This run uses the IHP SG13G2 PDK with a modified .lib file. The gates' delay, capacitance and power values were changed, so the results differ from those of the original IHP SG13G2. The other PDK files (.lef, .gds, wire RC) are unchanged.

===== src/rtl/tm1637_frame_ctrl.sv =====
// Purpose: whole-frame TM1637 controller (data cmd, addr+digits, display cmd) with its own two-wire bit engine; optional ACK_CHECK_EN aborts on NACK.
// Latency: busy from the cycle after an accepted update for (69+18*NUM_DIGITS)*CLK_DIV cycles; done pulses the first idle cycle.
// Backpressure: update is accepted only while idle; requests arriving while busy are dropped, never queued.
module tm1637_frame_ctrl #(
   parameter int NUM_DIGITS = 6,
   parameter int CLK_DIV    = 50
) (
   input  logic                    clk,
   input  logic                    rst,
   input  logic                    update,
   input  logic [8*NUM_DIGITS-1:0] seg_data,
   input  logic [2:0]              brightness,
   input  logic                    display_on,
   output logic                    busy,
   output logic                    done,
   output logic                    ack_err,
   output logic                    scl_en,
   output logic                    scl_out,
   output logic                    sda_en,
   output logic                    sda_out,
   input  logic                    sda_in
);

   localparam int DIV_W = $clog2(CLK_DIV);

   typedef enum logic [2:0] {
      S_IDLE, S_START, S_BIT_LO, S_BIT_HI, S_ACK_LO, S_ACK_HI, S_STOP
   } state_t;

   state_t                  state_q, state_d;
   logic [DIV_W-1:0]        div_q, div_d;
   logic [1:0]              phase_q, phase_d;   // sub-phase inside START / STOP
   logic [2:0]              bit_q, bit_d;
   logic [2:0]              byte_q, byte_d;     // byte index inside the transaction
   logic [1:0]              txn_q, txn_d;       // 0 data cmd, 1 address+digits, 2 display cmd
   logic                    abort_q, abort_d;
   logic                    done_q, done_d;
   logic                    ack_err_q, ack_err_d;
   logic [8*NUM_DIGITS-1:0] seg_q, seg_d;
   logic [2:0]              bright_q, bright_d;
   logic                    on_q, on_d;

   logic                    phase_end;
   logic                    nack;
   logic [7:0]              cur_byte;
   logic [2:0]              last_byte;

   assign phase_end = (div_q == DIV_W'(CLK_DIV - 1));
   assign last_byte = (txn_q == 2'd1) ? 3'(NUM_DIGITS) : 3'd0;

`ifdef ACK_CHECK_EN
   assign nack = sda_in;
`else
   // ACK slot is still clocked, but the slave's answer is never looked at.
   logic unused_sda_in;
   assign unused_sda_in = sda_in;
   assign nack          = 1'b0;
`endif

   // Select the byte currently being shifted out from the transaction/byte position.
   always_comb begin
      cur_byte = 8'h40;
      case (txn_q)
         2'd0: cur_byte = 8'h40;
         2'd1: begin
            cur_byte = 8'hC0;
            for (int k = 0; k < NUM_DIGITS; k++) begin
               if (byte_q == 3'(k + 1)) cur_byte = seg_q[8*k +: 8];
            end
         end
         default: cur_byte = {4'h8, on_q, bright_q};
      endcase
   end

   // Next-state, phase sequencing and line levels; levels depend only on registered state.
   always_comb begin
      state_d   = state_q;
      div_d     = (state_q == S_IDLE || phase_end) ? '0 : div_q + DIV_W'(1);
      phase_d   = phase_q;
      bit_d     = bit_q;
      byte_d    = byte_q;
      txn_d     = txn_q;
      abort_d   = abort_q;
      done_d    = 1'b0;
      ack_err_d = ack_err_q;
      seg_d     = seg_q;
      bright_d  = bright_q;
      on_d      = on_q;
      scl_out   = 1'b1;
      sda_out   = 1'b1;
      sda_en    = 1'b1;

      case (state_q)
         S_IDLE: begin
            if (update) begin
               state_d   = S_START;
               phase_d   = 2'd0;
               bit_d     = 3'd0;
               byte_d    = 3'd0;
               txn_d     = 2'd0;
               abort_d   = 1'b0;
               ack_err_d = 1'b0;
               seg_d     = seg_data;
               bright_d  = brightness;
               on_d      = display_on;
            end
         end
         S_START: begin
            scl_out = (phase_q == 2'd0);
            sda_out = 1'b0;
            if (phase_end) begin
               if (phase_q == 2'd0) begin
                  phase_d = 2'd1;
               end else begin
                  state_d = S_BIT_LO;
                  bit_d   = 3'd0;
               end
            end
         end
         S_BIT_LO: begin
            scl_out = 1'b0;
            sda_out = cur_byte[bit_q];
            if (phase_end) state_d = S_BIT_HI;
         end
         S_BIT_HI: begin
            sda_out = cur_byte[bit_q];
            if (phase_end) begin
               if (bit_q == 3'd7) begin
                  state_d = S_ACK_LO;
               end else begin
                  bit_d   = bit_q + 3'd1;
                  state_d = S_BIT_LO;
               end
            end
         end
         S_ACK_LO: begin
            scl_out = 1'b0;
            sda_en  = 1'b0;
            sda_out = 1'b0;
            if (phase_end) state_d = S_ACK_HI;
         end
         S_ACK_HI: begin
            sda_en  = 1'b0;
            sda_out = 1'b0;
            if (phase_end) begin
               if (nack) begin
                  ack_err_d = 1'b1;
                  abort_d   = 1'b1;
                  state_d   = S_STOP;
                  phase_d   = 2'd0;
               end else if (byte_q == last_byte) begin
                  state_d = S_STOP;
                  phase_d = 2'd0;
               end else begin
                  byte_d  = byte_q + 3'd1;
                  bit_d   = 3'd0;
                  state_d = S_BIT_LO;
               end
            end
         end
         S_STOP: begin
            scl_out = (phase_q != 2'd0);
            sda_out = (phase_q == 2'd2);
            if (phase_end) begin
               if (phase_q != 2'd2) begin
                  phase_d = phase_q + 2'd1;
               end else if (abort_q || txn_q == 2'd2) begin
                  state_d = S_IDLE;
                  done_d  = 1'b1;
               end else begin
                  txn_d   = txn_q + 2'd1;
                  byte_d  = 3'd0;
                  phase_d = 2'd0;
                  state_d = S_START;
               end
            end
         end
         default: state_d = S_IDLE;
      endcase
   end

   // State register; reset returns the bus to idle-high immediately without a stop.
   always_ff @(posedge clk) begin
      if (rst) begin
         state_q   <= S_IDLE;
         div_q     <= '0;
         phase_q   <= 2'd0;
         bit_q     <= 3'd0;
         byte_q    <= 3'd0;
         txn_q     <= 2'd0;
         abort_q   <= 1'b0;
         done_q    <= 1'b0;
         ack_err_q <= 1'b0;
         seg_q     <= '0;
         bright_q  <= 3'd0;
         on_q      <= 1'b0;
      end else begin
         state_q   <= state_d;
         div_q     <= div_d;
         phase_q   <= phase_d;
         bit_q     <= bit_d;
         byte_q    <= byte_d;
         txn_q     <= txn_d;
         abort_q   <= abort_d;
         done_q    <= done_d;
         ack_err_q <= ack_err_d;
         seg_q     <= seg_d;
         bright_q  <= bright_d;
         on_q      <= on_d;
      end
   end

   assign busy    = (state_q != S_IDLE);
   assign done    = done_q;
   assign ack_err = ack_err_q;
   assign scl_en  = 1'b1;

endmodule

===== config.mk =====
export PLATFORM = ihp-sg13g2
export DESIGN_NAME = tm1637_frame_ctrl
export DESIGN_NICKNAME = d
export VERILOG_FILES = /design/src/rtl/tm1637_frame_ctrl.sv
export SDC_FILE = /design/constraint.sdc
export NUM_CORES = 1
export LEC_CHECK = 0
export ABC_AREA = 1
export BUFFER_PORTS_ARGS = -buffer_cell sg13g2_buf_2
export CAP_MARGIN = 40
export CORE_ASPECT_RATIO = 1.2
export CORE_MARGIN = 20
export CORE_UTILIZATION = 45
export CTS_CLUSTER_SIZE = 7
export DETAILED_ROUTE_END_ITERATION = 10
export LIB_FILES = /design/modified/sg13g2_stdcell_typ_1p20V_25C.lib
export PLACE_DENSITY = 0.63
export SYNTH_ARGS = -nofsm -noshare
export SYNTH_HDL_FRONTEND = slang
export SYNTH_SLANG_ARGS = --single-unit

===== constraint.sdc =====
create_clock -name clk -period 0.95 [get_ports clk]
set_input_delay 0.0475 -clock clk [delete_from_list [all_inputs] [get_ports clk]]
set_output_delay 0.0475 -clock clk [all_outputs]
set_load 0.005 [all_outputs]

===== ihp-sg13g2_excerpts/config.mk =====
# Some lines of ihp-sg13g2/config.mk
# A value set with ?= is a default, which the design's own settings replace.
export DONT_USE_CELLS += \
sg13g2_lgcp_1 \
sg13g2_sighold \
sg13g2_slgcp_1 \
sg13g2_dfrbp_2
export IO_PLACER_V ?= Metal2
export IO_PLACER_H ?= Metal3
export CORE_MARGIN ?= 17.5
export PLACE_DENSITY ?= 0.65
export MIN_ROUTING_LAYER    ?= Metal2
export MAX_ROUTING_LAYER    ?= Metal5

===== ihp-sg13g2_excerpts/tech.lef =====
# Some lines of ihp-sg13g2/lef/sg13g2_tech.lef
LAYER Metal2
  TYPE ROUTING ;
  DIRECTION VERTICAL ;
  PITCH 0.48 ;
  WIDTH 0.20 ;
END Metal2
LAYER Metal3
  TYPE ROUTING ;
  DIRECTION HORIZONTAL ;
  PITCH 0.42 ;
  WIDTH 0.20 ;
END Metal3
LAYER Metal4
  TYPE ROUTING ;
  DIRECTION VERTICAL ;
  PITCH 0.48 ;
  WIDTH 0.20 ;
END Metal4
LAYER Metal5
  TYPE ROUTING ;
  DIRECTION HORIZONTAL ;
  PITCH 0.42 ;
  WIDTH 0.20 ;
END Metal5
# Some lines of ihp-sg13g2/lef/sg13g2_stdcell.lef
SITE CoreSite
  CLASS CORE ;
  SIZE 0.48 BY 3.78 ;
END CoreSite

===== ihp-sg13g2_excerpts/setRC.tcl =====
# Some lines of ihp-sg13g2/setRC.tcl
# Resistance in kohm and capacitance in pF, per um of wire. Final timing uses extracted values instead.
set_layer_rc -layer Metal2 -resistance 2.53519E-03 -capacitance 1.69121E-04
set_layer_rc -layer Metal3 -resistance 1.54329E-03 -capacitance 1.82832E-04
set_layer_rc -layer Metal4 -resistance 6.31424E-04 -capacitance 1.66454E-04
set_layer_rc -layer Metal5 -resistance 6.84051E-04 -capacitance 8.57431E-05
set_wire_rc -signal -resistance 2.07259E-03 -capacitance 1.73072E-04
set_wire_rc -clock -resistance 2.48603E-03 -capacitance 1.44812E-04

===== ihp-sg13g2_excerpts/modified/cells.lib =====
/* Modified .lib (not the original IHP SG13G2 values) */
/* Excerpt of the modified library that the flow read. Cells: for some kinds of gate, the type with
   the most instances after synthesis of run 1. Some cells of the worst setup path after synthesis
   of run 1 are included. Some of that path's arcs have their delay table, with only the index
   points near the path's slews and loads. Of an arc's conditions, only those that set its delay on
   the path are kept. The other tables are samples, cut to their first index points. Everything else
   is left out. */
/* /design/modified/sg13g2_stdcell_typ_1p20V_25C.lib (modified) */
library (sg13g2_stdcell_typ_1p20V_25C) {
  delay_model : table_lookup;
  capacitive_load_unit (1,pf);
  leakage_power_unit : "1pW";
  time_unit : "1ns";
  voltage_unit : "1V";
  input_threshold_pct_fall : 50;
  input_threshold_pct_rise : 50;
  nom_voltage : 1.2;
  output_threshold_pct_fall : 50;
  output_threshold_pct_rise : 50;
  slew_lower_threshold_pct_fall : 20;
  slew_lower_threshold_pct_rise : 20;
  slew_upper_threshold_pct_fall : 80;
  slew_upper_threshold_pct_rise : 80;
  power_lut_template (POWER_7x7ds1) {
    variable_1 : input_transition_time;
    variable_2 : total_output_net_capacitance;
  }
  lu_table_template (TIMING_DELAY_7x7ds1) {
    variable_1 : input_net_transition;
    variable_2 : total_output_net_capacitance;
  }
  power_lut_template (passive_POWER_7x1ds1) {
    variable_1 : input_transition_time;
  }
  cell (sg13g2_a21o_1) {
    area : 12.7008;
    cell_leakage_power : 121.888;
    pin (X) {
      direction : "output";
      function : "((A1*A2)+B1)";
      timing () {
        related_pin : "A1";
        timing_sense : positive_unate;
        timing_type : combinational;
        cell_rise (TIMING_DELAY_7x7ds1) {
          index_1 ("0.0186, 0.0966, 0.174");
          index_2 ("0.001, 0.0234");
          values ( \
            "0.0638073, 0.119653", \
            "0.092148, 0.148093", \
            "0.112233, 0.169065" \
          );
        }
      }
    }
    pin (A1) {
      direction : "input";
      capacitance : 0.00266323;
    }
    pin (A2) {
      direction : "input";
      capacitance : 0.00275119;
    }
    pin (B1) {
      direction : "input";
      capacitance : 0.002579;
    }
  }
  cell (sg13g2_and3_1) {
    area : 12.7008;
    cell_leakage_power : 197.994;
    pin (X) {
      direction : "output";
      function : "(A*B*C)";
      timing () {
        related_pin : "A";
        timing_sense : positive_unate;
        timing_type : combinational;
        cell_rise (TIMING_DELAY_7x7ds1) {
          index_1 ("0.0186, 0.0966, 0.174");
          index_2 ("0.001, 0.0234, 0.039");
          values ( \
            "0.103385, 0.190334, 0.240892", \
            "0.139955, 0.227491, 0.278379", \
            "0.166576, 0.255877, 0.306791" \
          );
        }
      }
    }
    pin (A) {
      direction : "input";
      capacitance : 0.00197786;
    }
    pin (B) {
      direction : "input";
      capacitance : 0.00196124;
    }
    pin (C) {
      direction : "input";
      capacitance : 0.00196753;
    }
  }
  cell (sg13g2_buf_1) {
    area : 7.2576;
    cell_leakage_power : 88.2536;
    pin (X) {
      direction : "output";
      function : "A";
    }
    pin (A) {
      direction : "input";
      capacitance : 0.00165227;
    }
  }
  cell (sg13g2_buf_16) {
    area : 45.36;
    pin (X) {
      direction : "output";
      function : "A";
      timing () {
        related_pin : "A";
        timing_sense : positive_unate;
        timing_type : combinational;
        cell_fall (TIMING_DELAY_7x7ds1) {
          index_1 ("0.0186, 0.0966, 0.174");
          index_2 ("0.001, 0.3744");
          values ( \
            "0.0416611, 0.0855096", \
            "0.0661036, 0.110806", \
            "0.0823324, 0.128383" \
          );
        }
      }
    }
    pin (A) {
      direction : "input";
      capacitance : 0.0124464;
    }
  }
  cell (sg13g2_dfrbpq_1) {
    area : 48.9888;
    cell_leakage_power : 699.407;
    pin (Q) {
      direction : "output";
      function : "IQ";
      timing () {
        related_pin : "CLK";
        timing_sense : non_unate;
        timing_type : rising_edge;
        cell_fall (TIMING_DELAY_7x7ds1) {
          index_1 ("0.0186, 0.0966");
          index_2 ("0.001, 0.0234");
          values ( \
            "0.177428, 0.240486", \
            "0.220678, 0.283881" \
          );
        }
      }
    }
    pin (CLK) {
      direction : "input";
      capacitance : 0.00210496;
      internal_power () {
        rise_power (passive_POWER_7x1ds1) {
          index_1 ("0.0186, 0.0966, 0.174");
          values ( \
            "0.015576, 0.0150313, 0.0150685" \
          );
        }
      }
    }
    pin (D) {
      direction : "input";
      capacitance : 0.00107891;
    }
    pin (RESET_B) {
      direction : "input";
      capacitance : 0.00386586;
    }
    ff (IQ,IQN) {
      clear : "RESET_B'";
      clocked_on : "CLK";
      next_state : "D";
    }
  }
  cell (sg13g2_inv_1) {
    area : 5.4432;
    cell_leakage_power : 57.9629;
    pin (Y) {
      direction : "output";
      function : "!(A)";
      internal_power () {
        related_pin : "A";
        rise_power (POWER_7x7ds1) {
          index_1 ("0.0186, 0.0966");
          index_2 ("0.001, 0.0234, 0.039");
          values ( \
            "0.00165502, 0.00212826, 0.00212175", \
            "0.00165453, 0.00186483, 0.00194839" \
          );
        }
      }
    }
    pin (A) {
      direction : "input";
      capacitance : 0.00260938;
    }
  }
  cell (sg13g2_inv_2) {
    area : 7.2576;
    pin (Y) {
      direction : "output";
      function : "!(A)";
      timing () {
        related_pin : "A";
        timing_sense : negative_unate;
        timing_type : combinational;
        cell_fall (TIMING_DELAY_7x7ds1) {
          index_1 ("0.0186, 0.0966, 0.174");
          index_2 ("0.001, 0.0468, 0.078");
          values ( \
            "0.0107277, 0.0444335, 0.0658167", \
            "0.0212152, 0.0726944, 0.0961248", \
            "0.0266366, 0.0937378, 0.121279" \
          );
        }
      }
    }
    pin (A) {
      direction : "input";
      capacitance : 0.00516414;
    }
  }
  cell (sg13g2_nand2_1) {
    area : 7.2576;
    cell_leakage_power : 94.2449;
    pin (Y) {
      direction : "output";
      function : "!(A*B)";
      internal_power () {
        related_pin : "B";
        rise_power (POWER_7x7ds1) {
          index_1 ("0.0186, 0.0966, 0.174");
          index_2 ("0.001, 0.0234, 0.039");
          values ( \
            "0.00285804, 0.00307421, 0.00303805", \
            "0.00263453, 0.00287476, 0.00288238", \
            "0.00280498, 0.00278441, 0.00283878" \
          );
        }
      }
    }
    pin (A) {
      direction : "input";
      capacitance : 0.00190471;
    }
    pin (B) {
      direction : "input";
      capacitance : 0.00196556;
    }
  }
  cell (sg13g2_nand2_2) {
    area : 10.8864;
    pin (Y) {
      direction : "output";
      function : "!(A*B)";
      timing () {
        related_pin : "A";
        timing_sense : negative_unate;
        timing_type : combinational;
        cell_fall (TIMING_DELAY_7x7ds1) {
          index_1 ("0.0186, 0.0966, 0.174");
          index_2 ("0.001, 0.0468");
          values ( \
            "0.0210968, 0.0976501", \
            "0.0369848, 0.129113", \
            "0.0459491, 0.156441" \
          );
        }
      }
    }
    pin (A) {
      direction : "input";
      capacitance : 0.00369047;
    }
    pin (B) {
      direction : "input";
      capacitance : 0.00377067;
    }
  }
  cell (sg13g2_nor2_2) {
    area : 10.8864;
    cell_leakage_power : 149.275;
    pin (Y) {
      direction : "output";
      function : "!(A+B)";
      timing () {
        related_pin : "A";
        timing_sense : negative_unate;
        timing_type : combinational;
        cell_rise (TIMING_DELAY_7x7ds1) {
          index_1 ("0.0186, 0.0966, 0.174");
          index_2 ("0.001, 0.0234");
          values ( \
            "0.0453038, 0.122133", \
            "0.0721373, 0.157433", \
            "0.085779, 0.184839" \
          );
        }
      }
    }
    pin (A) {
      direction : "input";
      capacitance : 0.00417839;
    }
    pin (B) {
      direction : "input";
      capacitance : 0.00403511;
    }
  }
  cell (sg13g2_o21ai_1) {
    area : 9.072;
    cell_leakage_power : 124.107;
    pin (Y) {
      direction : "output";
      function : "!((A1+A2)*B1)";
      timing () {
        related_pin : "B1";
        timing_sense : negative_unate;
        timing_type : combinational;
        when : "(!A1 * A2)";
        cell_rise (TIMING_DELAY_7x7ds1) {
          index_1 ("0.0186, 0.0966");
          index_2 ("0.001, 0.0234");
          values ( \
            "0.0212312, 0.084129", \
            "0.0404935, 0.119277" \
          );
        }
      }
    }
    pin (A1) {
      direction : "input";
      capacitance : 0.00316926;
    }
    pin (A2) {
      direction : "input";
      capacitance : 0.00314016;
    }
    pin (B1) {
      direction : "input";
      capacitance : 0.00301705;
    }
  }
  cell (sg13g2_tiehi) {
    area : 7.2576;
    cell_leakage_power : 58.0661;
    pin (L_HI) {
      direction : "output";
      function : "1";
    }
  }
}

(results with the modified .lib)
Word level (Yosys, flattened, before mapping)
Cells that the tools add are included.
{ "word_totals": {"inputBits": 56, "output_inout_bits": 7, "elab_cells": 128, "regBits": 72} }
{ "classes": {"n_addsub": 5, "mux": 54, "n_bitwise": 2, "order_cmp": 1, "n_eq_ne": 34, "n_reduce_logical": 22} }
{ "op_table": {"columns": ["operator", "count"], "rows": [
  ["$mux 3", 24],
  ["$mux 8", 6],
  ["$ne 2x2->1 const B", 15],
  ["$mux 2", 11],
  ["$eq 3x3->1 const B", 7],
  ["$pmux 3 s7", 1],
  ["$pmux 8 s2", 1],
  ["$reduce_and 8->1", 2],
  ["$eq 3x2->1 const B", 4],
  ["$pmux 3 s4", 1],
  ["$pmux 3 s3", 1],
  ["$reduce_and 9->1", 1],
  ["$pmux 2 s4", 1],
  ["$reduce_bool 4->1", 2],
  ["$reduce_or 2->1", 4],
  ["$reduce_and 7->1", 1],
  ["$add 3x1->3 const B", 2],
  ["$add 6x1->6 const B", 1],
  ["$eq 3x1->1 const B", 2],
  ["$eq 6x6->1 const B", 1],
  ["$pmux 1 s3", 2],
  ["$reduce_bool 3->1", 2],
  ["$reduce_and 5->1", 1],
  ["$add 2x1->2 const B", 2],
  ["other kinds (16)", 23]
]} }

Depth between registers and ports, before layout
Gate-level depths: netlist of run 1.
{ "depth": {"word_depth": 11, "depth_mapped": 19, "mapped_depth_nobuf": 18} }

Worst setup path before layout of run 1
Ideal clock, no wire load.
{ "synth_timing": {"path_kind": "register to register", "startpoint": "reg state_q[2]", "endpoint": "reg state_q[2]", "stages_incl_launch_ff": 15, "arrival_time_ns": 0.712, "path_buffers": 1, "slack_ns": 0.110, "setup_ns": 0.128, "required_ns": 0.822, "period_less_slack_ns": 0.840, "cell_sequence": "dfrbpq_1 buf_16 inv_8 nand2_2 inv_4 nand2_2 nand2_2 inv_2 o21ai_1 nand3_1 nor2_2 nand2_2 o21ai_1 nand2_2 inv_2"} }
{ "synth_via": {"elab_chain_len": 3, "elab_cells_between_ends": 18, "classes_between": "eq/ne: 15; mux: 1; reduce/logical: 2"} }
{ "synth_lines": {"columns": ["item", "line", "rtl"], "rows": [
  ["start: declaration", "30", "state_t state_q, state_d;"],
  ["start signal: assignment", "198", "state_q <= state_d;"],
  ["$eq 3x3->1, or another cell as far along", "93", "case (state_q)"],
  ["$ne 2x2->1 (no line)", null, null],
  ["$reduce_and 9->1 (no line)", null, null]
]} }
Parallel ways exist; a longest one is shown, timed or not.
A chain may end at the register's enable or synchronous reset.

Worst setup path in the final report of run 1
{ "layout_timing": {"startpoint": "reg byte_q[0]", "endpoint": "out sda_out"} }
{ "layout_via": {"elab_chain_len": 11, "elab_cells_between_ends": 16, "classes_between": "eq/ne: 6; mux: 10"} }
{ "layout_lines": {"columns": ["item", "line", "rtl"], "rows": [
  ["start: declaration", "34", "logic [2:0] byte_q, byte_d;"],
  ["start signal: assignment", "202", "byte_q <= byte_d;"],
  ["$eq 3x1->1", "68", "if (byte_q == 3'(k + 1)) cur_byte = seg_q[8*k +: 8];"],
  ["$mux 8 (5 in series)", "68", null],
  ["$mux 8 *", "68", null],
  ["$pmux 8 s2 *", "63", "case (txn_q)"],
  ["$bmux 1 s3 *", "122, 126", null],
  ["$mux 1 (implied by the code) *", "122, 126", null],
  ["$pmux 1 s3 *", "93", null],
  ["end: declaration", "20", "output logic sda_out,"]
]} }
Mark *: on every way between the ends. The rest lies on a longest branch, timed or not. The select of a mux whose other input is x is not followed.

The excerpt's cells in the synthesized netlist of run 1
{ "synth_cell_usage": {"columns": ["cell_type", "count", "total_area_um2"], "rows": [
  ["inv_1", 155, 843.7],
  ["nand2_1", 139, 1008.8],
  ["dfrbpq_1", 72, 3527.2],
  ["o21ai_1", 45, 408.2],
  ["a21o_1", 15, 190.5],
  ["buf_1", 15, 108.9],
  ["inv_2", 15, 108.9],
  ["nand2_2", 12, 130.6],
  ["and3_1", 2, 25.4],
  ["buf_16", 1, 45.4],
  ["nor2_2", 1, 10.9],
  ["tiehi", 1, 7.3],
  ["types not in the excerpt (13)", 198, 1876.1],
  ["total", 671, 8291.8]
]} }

Slew, load and delay along the worst setup path after synthesis of run 1
Ideal clock, no wire load.
{ "synth_path_start": {"path_kind": "register to register", "launch_clk_at_ns": 0.0000} }
{ "synth_path_arcs": {"columns": ["cell_type", "pins", "edges", "input_transition_ns", "output_load_pF", "arc_delay_ns", "t_out_ns"], "rows": [
  ["dfrbpq_1", "CLK -> Q", "rise -> fall", 0.0000, 0.0122, 0.1987, 0.1987],
  ["buf_16", "A -> X", "fall -> fall", 0.0537, 0.0294, 0.0560, 0.2548],
  ["inv_8", "A -> Y", "fall -> rise", 0.0150, 0.0153, 0.0129, 0.2677],
  ["nand2_2", "A -> Y", "rise -> fall", 0.0093, 0.0149, 0.0419, 0.3096],
  ["inv_4", "A -> Y", "fall -> rise", 0.0422, 0.0076, 0.0164, 0.3260],
  ["nand2_2", "A -> Y", "rise -> fall", 0.0123, 0.0174, 0.0468, 0.3728],
  ["nand2_2", "B -> Y", "fall -> rise", 0.0471, 0.0053, 0.0306, 0.4034],
  ["inv_2", "A -> Y", "rise -> fall", 0.0225, 0.0048, 0.0141, 0.4175],
  ["o21ai_1", "B1 -> Y", "fall -> rise", 0.0090, 0.0019, 0.0214, 0.4389],
  ["nand3_1", "A -> Y", "rise -> fall", 0.0449, 0.0068, 0.0674, 0.5062],
  ["nor2_2", "A -> Y", "fall -> rise", 0.0634, 0.0090, 0.0899, 0.5961],
  ["nand2_2", "A -> Y", "rise -> fall", 0.0708, 0.0029, 0.0354, 0.6315],
  ["o21ai_1", "B1 -> Y", "fall -> rise", 0.0240, 0.0038, 0.0304, 0.6620],
  ["nand2_2", "A -> Y", "rise -> fall", 0.0623, 0.0051, 0.0376, 0.6995],
  ["inv_2", "A -> Y", "fall -> rise", 0.0272, 0.0011, 0.0122, 0.7118]
]} }
{ "synth_capture": {"arrival_time_ns": 0.7118, "required_ns": 0.8218, "slack_ns": 0.1100} }

(results with the modified .lib)
==> flow_summary.yaml, run 1 <==
status:
  status: "finished with violations"
  failed_checks: "max-fanout violations, negative setup slack"
critical_path:
  critPathArrivalTime_ps: 1020
  r2r_slack_ps: 0
  critical_path_class: "reg -> out"
  r2r-start: "div_q[0]"
  slowest_stage: "dfrbpq_2"
  crit_top_cell: "nand2_2"
  worst_r2r_path_depth: 12
  worstSetupStartpointType: "flop"
  cp_data_required_time_ps: 900
  critical_path.cell_chain: "buf_2 -> nand2_2 -> inv_1 -> buf_1 -> nand3_1 -> nand2_1 -> inv_1 -> nand3_1 -> nand2_1 -> nand2_2 -> nand2b_1 -> nand2_1 -> inv_1 -> nand3_1 -> nand2_2 -> nand2_2 -> buf_2"
  slowest_delay_ps: 220
  r2r_end: "bit_q[0]"
  critPathCaptureType: "output port"
  crit_fanout: 3
cells_and_area:
  n_antenna_cell: 0
  fin_nets: 935
  syn_to_final_growth_pct: 28.4
  drive_above_1_share_pct: 19.0
  design_area_um2: 10600
  fin_util_pct: 60.1
  fin_cells: 885
route:
  viasPerCell: 4.81
  post-route-drc-count: 0
  wire_per_inst_um: 18.2
  ant_nets: 0
  wl_um: 16100
  drtIter0Drc: 208
  num_vias: 4259
  dr.pass1.iters: 4
min_path:
  hold_path_depth: 2
  holdPathEnd: "done"
  hold_path_class: "in -> reg"
  holdCritStartpoint: "rst"
sta:
  holdWs_ps: 7.43
  worst_pin_slew_ps: 136
  rsz0062_at_grt: "yes"
  drv_slew: 0
  drv_fanout: 1
  max_freq_mhz: 938
  clock_skew_ps: 1.90
  hold_viol: 0
  slew_headroom_pct: 94.6
  finalCriticalPeriod_ps: 1070
  finalCritPeriodShare_pct: 112
  setup_viol: 1
  setup_ws_ps: -117
die:
  start_util_pct: 46.8
  die_x_um: 164
  dieArea_um2: 30900
  pin_count: 63
  die_height_um: 189
  num_rows: 38
  tap_cells: 0
  core_area_um2: 17700
clock_tree:
  insertion_delay_ps: 160
  clk_pin_slew_ps: 20
  clockRootBuffer: "buf_8"
  cts.sinks: 72
  cts_buffers: 17
  clk_path_buf_depth: 2
  cts_max_level: 4
  cts_tree: "built"
logic_synthesis:
  synth.avg_cell_area_um2: 12.4
  synth.area.mux_share_pct: 0
  synth_cells: 671
  yosysUniqueCellTypes: 25
  ys_warn_count: 1
  netlist_area_um2: 8290
  synth_compound_area_share_pct: 7.33
  ys_seq_area_share_pct: 42.5
  synth-xor-area-share_pct: 0
  ys_top_cells_by_area: "dfrbpq_1 43%, nand2_1 12%, inv_1 10%"
  synthSimpleGateAreaFrac_pct: 33.2
  synth_comb_area_leader: "simple AND/OR/NAND/NOR gates"
  ys_ff_latch: 72
  synth_largest_area_cell: "dfrbpq_1"
  synth_top_area_share_pct: 42.5
pwr:
  leakagePower_nw: 499
  ir_worst_vdd_uv: 41900
  power.density_nw_per_um2: 1390
place:
  place_ws_ps: -6.87
  dp_cells: 849
  finalWeightedCongestion: 0.531
  io_buffer_count: 59
  place_area_um2: 9610
  dp_hpwl_um: 12900
global_route:
  grt_pass1_wl_um: 25700
  grt_max_degree: 17
  grt_pass1_vias: 4308
  grt.overflow.total: 0
  grt_antenna_before_repair: 0
  grt_use_total_pct: 7.24
flow_run:
  drv_cap: 0
area by class of cell:
class	count	area, µm²
clock buffers	25	822
fillers	1028	7070
inverters	176	1040
multi-input cells	387	3420
flip-flops and latches	72	3530
tie cells	74	537
repair buffers	151	1290
sequential cells by signal, indices dropped and copies added (netlist names):
name	cells
phase_q	2
byte_q	3
bit_q	3
div_q	6
done	1
on_q	1
seg_q	48
bright_q	3
state_q	3
txn_q	2
metal layers:
metal	wire length (µm)	GRT usage, %
Metal4	303	0
Metal2	9510	18.8
Metal5	0	0
Metal3	6300	11.0
synth_stat cells, drive strengths merged:
master,number
a21oi,1
nor3,1
a21o,15
nand4,4
tielo,1
nand2,151
nor2,1
nand3b,1
tiehi,1
and3,2
inv,176
nand3,82
dfrbpq,72
o21ai,45
nand2b,84
buf,34
critical path: cells and delay by family (launching register included):
| family | cells | cell delay [ps] |
|---|---|---|
| and+or+nand+nor | 11 | 410 |
| DFF | 1 | 220 |
| buffers and inverters | 6 | 210 |
power breakdown:
part	switching [mW]	internal [mW]
sequential	0.221	7.20
clock	0.840	2.76
combinational	1.78	2.01
what timing repair did:
| action | in CTS | in global routing |
|---|---|---|
| resized for setup | 12 | 30 |
| hold endpoints to repair | 0 | 0 |
| cloned | 0 | 0 |
| endpoints found under the setup margin | 3 | 62 |
| setup buffers | 2 | 11 |
| pin swaps | 10 | 17 |
| hold buffers | 0 | 0 |
cells in the final DEF (no fill, tap or decap):
cell	Yosys	layout
dfrbpq_2	0	3
nand2b_2	1	2
and3_1	2	2
o21ai_1	45	45
inv_1	155	151
nand4_1	4	4
nand2_1	139	123
nand3b_1	1	1
a21o_1	15	15
nor2_2	1	1
nand2b_1	83	82
buf_4	2	5
buf_8	2	2
a21oi_1	1	1
tielo	1	1
tiehi	1	73
nand3_1	82	82
buf_2	14	86
buf_16	1	16
buf_1	15	67
inv_4	4	5
inv_8	2	2
nor3_1	1	1
nand2_2	12	28
inv_2	15	18
dfrbpq_1	72	69
how the worst max path moves through the flow:
stage                           from          to  depth (start not counted)
after floorplan           state_q[2]  state_q[2]                         14
after global placement    state_q[2]   seg_q[29]                         12
after detailed placement  state_q[2]   seg_q[29]                         12
after CTS                  byte_q[1]     sda_out                         19
after global routing       byte_q[0]     sda_out                         16
final                      byte_q[0]     sda_out                         17
metrics by stage:
step / TNS [ps] / power (mW)
after global routing: -603 / 15.5
after CTS: -122 / 14.7
after detailed placement: -6.87 / 11.0
after global placement: 0 / 10.9
final: -117 / 14.8
after floorplan: 0 / 9.98
cells by family (layout without fill, tap and decap cells):
| logic type | after synthesis | after routing |
|---|---|---|
| AOI/OAI and AO/OA | 61 | 61 |
| buffers and inverters | 210 | 352 |
| DFF | 72 | 72 |
| other | 2 | 74 |
| and+or+nand+nor | 326 | 326 |
(Power assumes the default switching activity.)
==> inputs of run 2 (changes only) <==
--- a/config.mk
+++ b/config.mk
@@ -10,11 +10,11 @@
 export CAP_MARGIN = 40
 export CORE_ASPECT_RATIO = 1.2
 export CORE_MARGIN = 20
-export CORE_UTILIZATION = 45
+export CORE_UTILIZATION = 50
 export CTS_CLUSTER_SIZE = 7
 export DETAILED_ROUTE_END_ITERATION = 10
 export LIB_FILES = /design/modified/sg13g2_stdcell_typ_1p20V_25C.lib
-export PLACE_DENSITY = 0.63
+export PLACE_DENSITY = 0.69
 export SYNTH_ARGS = -nofsm -noshare
 export SYNTH_HDL_FRONTEND = slang
 export SYNTH_SLANG_ARGS = --single-unit
(results with the modified .lib)
==> run 2 against run 1 <==
The flow still finishes with violations (max-fanout violations, negative setup slack). Total power fell by 7.8%. Global-route usage rose by 0.69 points. Combinational power rose by 7.1%. Die area fell by 7.8%. Flip-flop and latch count did not move. Hold slack improved by 14 ps. Critical path depth rose by 2. Clock skew rose by 2.6 ps. Utilization rose by 5.7 points. Sequential power barely moved. Worst setup slack got worse by 26 ps. Critical path type unchanged. Critical endpoint unchanged.
==> flow_summary.yaml, run 2 (synthesis results as in run 1) <==
sta:
  drv_fanout: 1
  rsz0062_at_grt: "yes"
  worst_pin_slew_ps: 103
  finalCritPeriodShare_pct: 115
  finalCriticalPeriod_ps: 1090
  max_freq_mhz: 915
  slew_headroom_pct: 95.9
  setup_viol: 9
  holdWs_ps: 21.0
  hold_viol: 0
  drv_slew: 0
  clock_skew_ps: 4.49
  setup_ws_ps: -143
clock_tree:
  clk_pin_slew_ps: 20
  cts.sinks: 72
  cts_buffers: 17
  clk_path_buf_depth: 2
  insertion_delay_ps: 190
  cts_max_level: 4
  clockRootBuffer: "buf_4"
  cts_tree: "built"
cells_and_area:
  drive_above_1_share_pct: 21.6
  syn_to_final_growth_pct: 26.5
  final_cell_mix: "150 x inv_1, 113 x nand2_1, 92 x buf_2"
  fillers: 906
  largest_reg_flops: 48
  n_antenna_cell: 0
  fin_nets: 943
  top_regs: "seg_q (48), div_q (6)"
  largest-register: "seg_q"
  final_common_cell: "inv_1"
  design_area_um2: 10500
route:
  dr.pass1.iters: 4
  viasPerCell: 4.86
  wl_um: 16500
  num_vias: 4339
  wire_per_inst_um: 18.5
  ant_nets: 0
  post-route-drc-count: 0
  drtIter0Drc: 226
pwr:
  ir_worst_vdd_uv: 27400
  switchingPower_mw: 2.79
  swShare_pct: 20.4
  p_int_mw: 10.9
  finalPower_mw: 13.7
  combPwrFrac_pct: 29.7
  leakagePower_nw: 396
  p_clk_share_pct: 16.0
  seqPwrFrac_pct: 54.3
  power.density_nw_per_um2: 1300
place:
  place_ws_ps: -37.2
  io_buffer_count: 59
  finalWeightedCongestion: 0.519
  dp_hpwl_um: 12700
  place_area_um2: 9500
min_path:
  hold_path_depth: 4
  hold_path_class: "in -> reg"
die:
  pin_count: 63
  tap_cells: 0
  core_area_um2: 15900
  die_height_um: 181
  num_rows: 36
  start_util_pct: 52.0
  dieArea_um2: 28500
  die_x_um: 158
critical_path:
  critical_path_class: "reg -> out"
  cp_data_required_time_ps: 900
  critPathCaptureType: "output port"
  critPathArrivalTime_ps: 1050
  worst_r2r_path_depth: 16
  crit_fanout: 7
  worstSetupStartpointType: "flop"
global_route:
  grt_pass1_wl_um: 26000
  grt_max_degree: 17
  grt.overflow.total: 0
  grt_pass1_vias: 4281
  grt_antenna_before_repair: 0
  grt_use_total_pct: 7.94
status:
  status: "finished with violations"
  failed_checks: "max-fanout violations, negative setup slack"
flow_run:
  drv_cap: 0
## run 2: cell count changes in the layout (fill, tap and decap cells not counted), sizes merged
cell,previous run,this run
buf,176,183
dlygate4sd3,0,1
## run 2: final timing paths
kind,from,end,slack [ps]
setup / recovery,byte_q[1],sda_out,-140
hold / removal,seg_data[5],seg_q[5],20
setup reg to reg,byte_q[0],phase_q[0],-50
hold reg to reg,bright_q[2],bright_q[2],330
## run 2: power groups by stage
stage	clock network [mW]	registers, mW	logic (mW)
2_1_floorplan	0	7.31	2.67
3_3_place_gp	0	7.43	3.36
3_5_place_dp	0	7.45	3.44
4_1_cts	2.23	7.42	3.58
5_1_grt	2.36	7.48	4.55
6_report	2.18	7.42	4.06
## run 2: final cells by class
cell class / instances / area (µm²) / area share [%]
sequential: 72 / 3540 / 33.8
multi-input combinational: 387 / 3460 / 33.0
timing repair buffer: 159 / 1440 / 13.7
inverter: 176 / 1050 / 9.97
tie: 74 / 537 / 5.12
clock buffer: 25 / 464 / 4.43
## run 2: critical path, cell delays in order, from the launching register on
cell and delay (ps):
dfrbpq_2 210, buf_2 60, inv_4 20, nand3_1 80, inv_2 50, buf_1 40
nand2_1 30, nand3_1 20, nand2_1 40, nand2_1 30, nand2_1 30, nand2_1 30
nand2_1 30, nand2_1 30, nand2_2 30, nand2_2 20, inv_1 20, nand2_2 20
nand2_2 30, buf_2 50
## run 2: repair_timing
| action | in CTS | in global routing |
|---|---|---|
| hold buffers | 1 | 0 |
| endpoints found under the setup margin | 52 | 62 |
| setup buffers | 10 | 26 |
| endpoints found under the hold margin | 2 | 0 |
| gates resized for setup | 15 | 59 |
| pin swaps | 9 | 23 |
## run 2: metrics by stage
step	utilization [%]	setup TNS (ps)	cells
2_1_floorplan	-	0	743
3_3_place_gp	59.6	-149	835
3_5_place_dp	59.6	-733	835
4_1_cts	63.3	-144	870
5_1_grt	65.8	-1210	893
6_report	65.8	-284	893
## run 2: routing by layer
metal / vias to the layer above / wire, µm / global-route usage, % / part of all wire, %
Metal1: 2415 / - / - / -
Metal2: 1799 / 9330 / 21.1 / 56
Metal3: 125 / 6270 / 11.5 / 38
Metal4: 0 / 941 / 0.0622 / 5.7
Metal5: - / 0 / 0 / 0
==> inputs of run 3 (changes only) <==
--- a/config.mk
+++ b/config.mk
@@ -5,7 +5,6 @@
 export SDC_FILE = /design/constraint.sdc
 export NUM_CORES = 1
 export LEC_CHECK = 0
-export ABC_AREA = 1
 export BUFFER_PORTS_ARGS = -buffer_cell sg13g2_buf_2
 export CAP_MARGIN = 40
 export CORE_ASPECT_RATIO = 1.2
@@ -14,7 +13,7 @@
 export CTS_CLUSTER_SIZE = 7
 export DETAILED_ROUTE_END_ITERATION = 10
 export LIB_FILES = /design/modified/sg13g2_stdcell_typ_1p20V_25C.lib
-export PLACE_DENSITY = 0.69
+export PLACE_DENSITY = 0.7
 export SYNTH_ARGS = -nofsm -noshare
 export SYNTH_HDL_FRONTEND = slang
 export SYNTH_SLANG_ARGS = --single-unit
(results with the modified .lib)
==> run 3 against run 2 <==
Via count up 15%. The run still ends with max-fanout violations, negative setup slack unresolved. Combinational power is 31% lower. Hold slack improved by 10 ps. Worst setup slack got worse by 150 ps.
==> flow_summary.yaml, run 3 <==
route:
  dr_wl_metal4_um: 1780
  dr.max_layer_used: "Metal5"
  dr.pass1.iters: 4
  num_vias: 4987
  wire_per_inst_um: 24.7
  wl_metal2_um: 12200
  viasPerCell: 5.86
  ant_nets: 0
  wl_metal3_um: 7040
  drtIter0Drc: 401
  post-route-drc-count: 0
  wl_um: 21100
critical_path:
  critPathCaptureType: "output port"
  r2r_end: "byte_q[2]"
  worstSetupStartpointType: "flop"
  critical_path.cell_chain: "nor2b_1 -> buf_2 -> buf_1 -> a221oi_1 -> nor4_2 -> a22oi_1 -> a22oi_1 -> buf_2"
  slowest_delay_ps: 220
  critPathArrivalTime_ps: 1190
  critical_path_class: "reg -> out"
  worst_r2r_path_depth: 8
  cp_data_required_time_ps: 900
  r2r-start: "state_q[1]"
  r2r_slack_ps: -170
  cp_num_buf_inv: 3
  slowest_stage: "dfrbpq_1"
  crit_family: "simple AND/OR/NAND/NOR gates"
  crit_fanout: 4
logic_synthesis:
  synth_largest_area_cell: "dfrbpq_1"
  yosysUniqueCellTypes: 31
  synth.avg_cell_area_um2: 14.7
  synth_top_area_share_pct: 46.1
  ys.flop_type: "dfrbpq_1"
  ys_top_cells_by_area: "dfrbpq_1 46%, nand2_1 12%, a21oi_1 8.7%"
  ys_warn_count: 1
  ys_seq_area_share_pct: 46.1
  netlist_area_um2: 7640
  synth_most_common_cell: "nand2_1"
  synth_cells: 521
  synthTopCellsByCount: "126 x nand2_1, 73 x a21oi_1, 72 x dfrbpq_1, 39 x buf_1, 26 x nor2_1"
  ys_ff_latch: 72
min_path:
  hold_path_class: "in -> reg"
  holdPathEnd: "done"
  holdCritStartpoint: "rst"
  hold_path_depth: 2
clock_tree:
  cts_buffers: 17
  cts_max_level: 4
  clk_pin_slew_ps: 20
  clk_path_buf_depth: 2
  cts.sinks: 72
  clockRootBuffer: "buf_4"
  cts_tree: "built"
  insertion_delay_ps: 190
die:
  start_util_pct: 51.4
  pin_count: 63
  dieArea_um2: 26800
  core_area_um2: 14900
  die_height_um: 175
  tap_cells: 0
  die_x_um: 153
  num_rows: 35
place:
  io_buffer_count: 59
  dp_hpwl_um: 13500
  place_ws_ps: -87.1
  finalWeightedCongestion: 0.525
  place_area_um2: 9230
  dp_cells: 731
cells_and_area:
  fillers: 549
  syn_to_final_growth_pct: 57.1
  largest-register: "seg_q"
  regArea_um2: 3540
  final_cell_mix: "118 x buf_1, 103 x buf_2, 73 x tiehi"
  top_regs: "seg_q (48), div_q (6)"
  drive_above_1_share_pct: 33.3
  multi_input_area_um2: 4150
  n_antenna_cell: 0
  largest_reg_flops: 48
  fin_util_pct: 80.8
  fin_cells: 851
  fin_nets: 901
  design_area_um2: 12000
  final_common_cell: "buf_1"
sta:
  setup_ws_ps: -291
  finalCriticalPeriod_ps: 1240
  clock_skew_ps: 5.54
  max_freq_mhz: 806
  hold_viol: 0
  drv_fanout: 1
  rsz0062_at_grt: "yes"
  drv_slew: 0
  finalCritPeriodShare_pct: 131
  worst_pin_slew_ps: 160
  slew_headroom_pct: 93.6
  setup_viol: 66
pwr:
  power.density_nw_per_um2: 959
  ir_worst_vdd_uv: 28000
  finalPower_mw: 11.5
  leakagePower_nw: 283
global_route:
  grt_antenna_before_repair: 0
  grt_max_degree: 17
  grt.overflow.total: 0
  grt_use_total_pct: 9.57
  grt_pass1_vias: 4708
  grt_pass1_wl_um: 29600
status:
  failed_checks: "max-fanout violations, negative setup slack"
  status: "finished with violations"
flow_run:
  drv_cap: 0
run 3: worst register-to-register path: stages (launching register included):
cell,delay (ps)
dfrbpq_2,200
buf_2,50
buf_8,40
buf_8,40
xor2_1,150
a21oi_2,80
nor4_2,170
xnor2_1,130
and2_1,120
run 3: worst max path at each step:
stage	start	endpoint	depth (start not counted)
floorplan	div_q[1]	txn_q[1]	7
global placement	byte_q[2]	sda_out	7
detailed placement	byte_q[2]	sda_out	7
CTS	byte_q[2]	sda_out	9
global route	byte_q[1]	sda_out	8
finish	byte_q[1]	sda_out	8
run 3: area by class of cell:
class	instances	share of cell area (%)
clock buffers	25	3.87
inverters	15	0.710
multi-input cells	380	34.6
flip-flops and latches	72	29.5
tie cells	74	4.47
repair buffers	285	26.9
run 3: timing repair:
| action | 4_1_cts | 5_1_grt |
|---|---|---|
| hold buffers | 45 | 7 |
| endpoints found under the setup margin | 26 | 67 |
| resized for setup | 38 | 163 |
| cloned | 0 | 0 |
| setup buffers | 36 | 14 |
| hold endpoints to repair | 45 | 7 |
| pin swaps | 29 | 93 |
run 3: layer usage:
layer | up-vias | track usage (%)
Metal5 | - | 0
Metal4 | 2 | 0.888
Metal3 | 279 | 12.3
Metal2 | 2304 | 27.1
Metal1 | 2402 | -
run 3: where the power goes:
| group | switching, mW | internal, mW | total (mW) |
|---|---|---|---|
| Sequential | 0.117 | 6.42 | 6.54 |
| Clock | 0.723 | 1.47 | 2.20 |
| Combinational | 1.19 | 1.59 | 2.79 |
run 3: cell families (layout without fill, tap and decap cells):
group	Yosys count	count (layout)	synth area share [%]
other	2	74	0.190
and+or+nand+nor	236	236	25.5
xor gates and xnor gates	7	7	1.33
buffers and inverters	67	325	7.48
AOI/OAI and AO/OA	125	125	16.5
DFF	72	72	46.1
muxes	12	12	2.85
run 3: metrics by stage:
step                hold slack (ps)  TNS (ps)
detailed placement              180      -726
CTS                          0.0652      -685
floorplan                       139      -458
global route                   18.2     -8240
finish                         31.1     -5250
global placement                179      -462
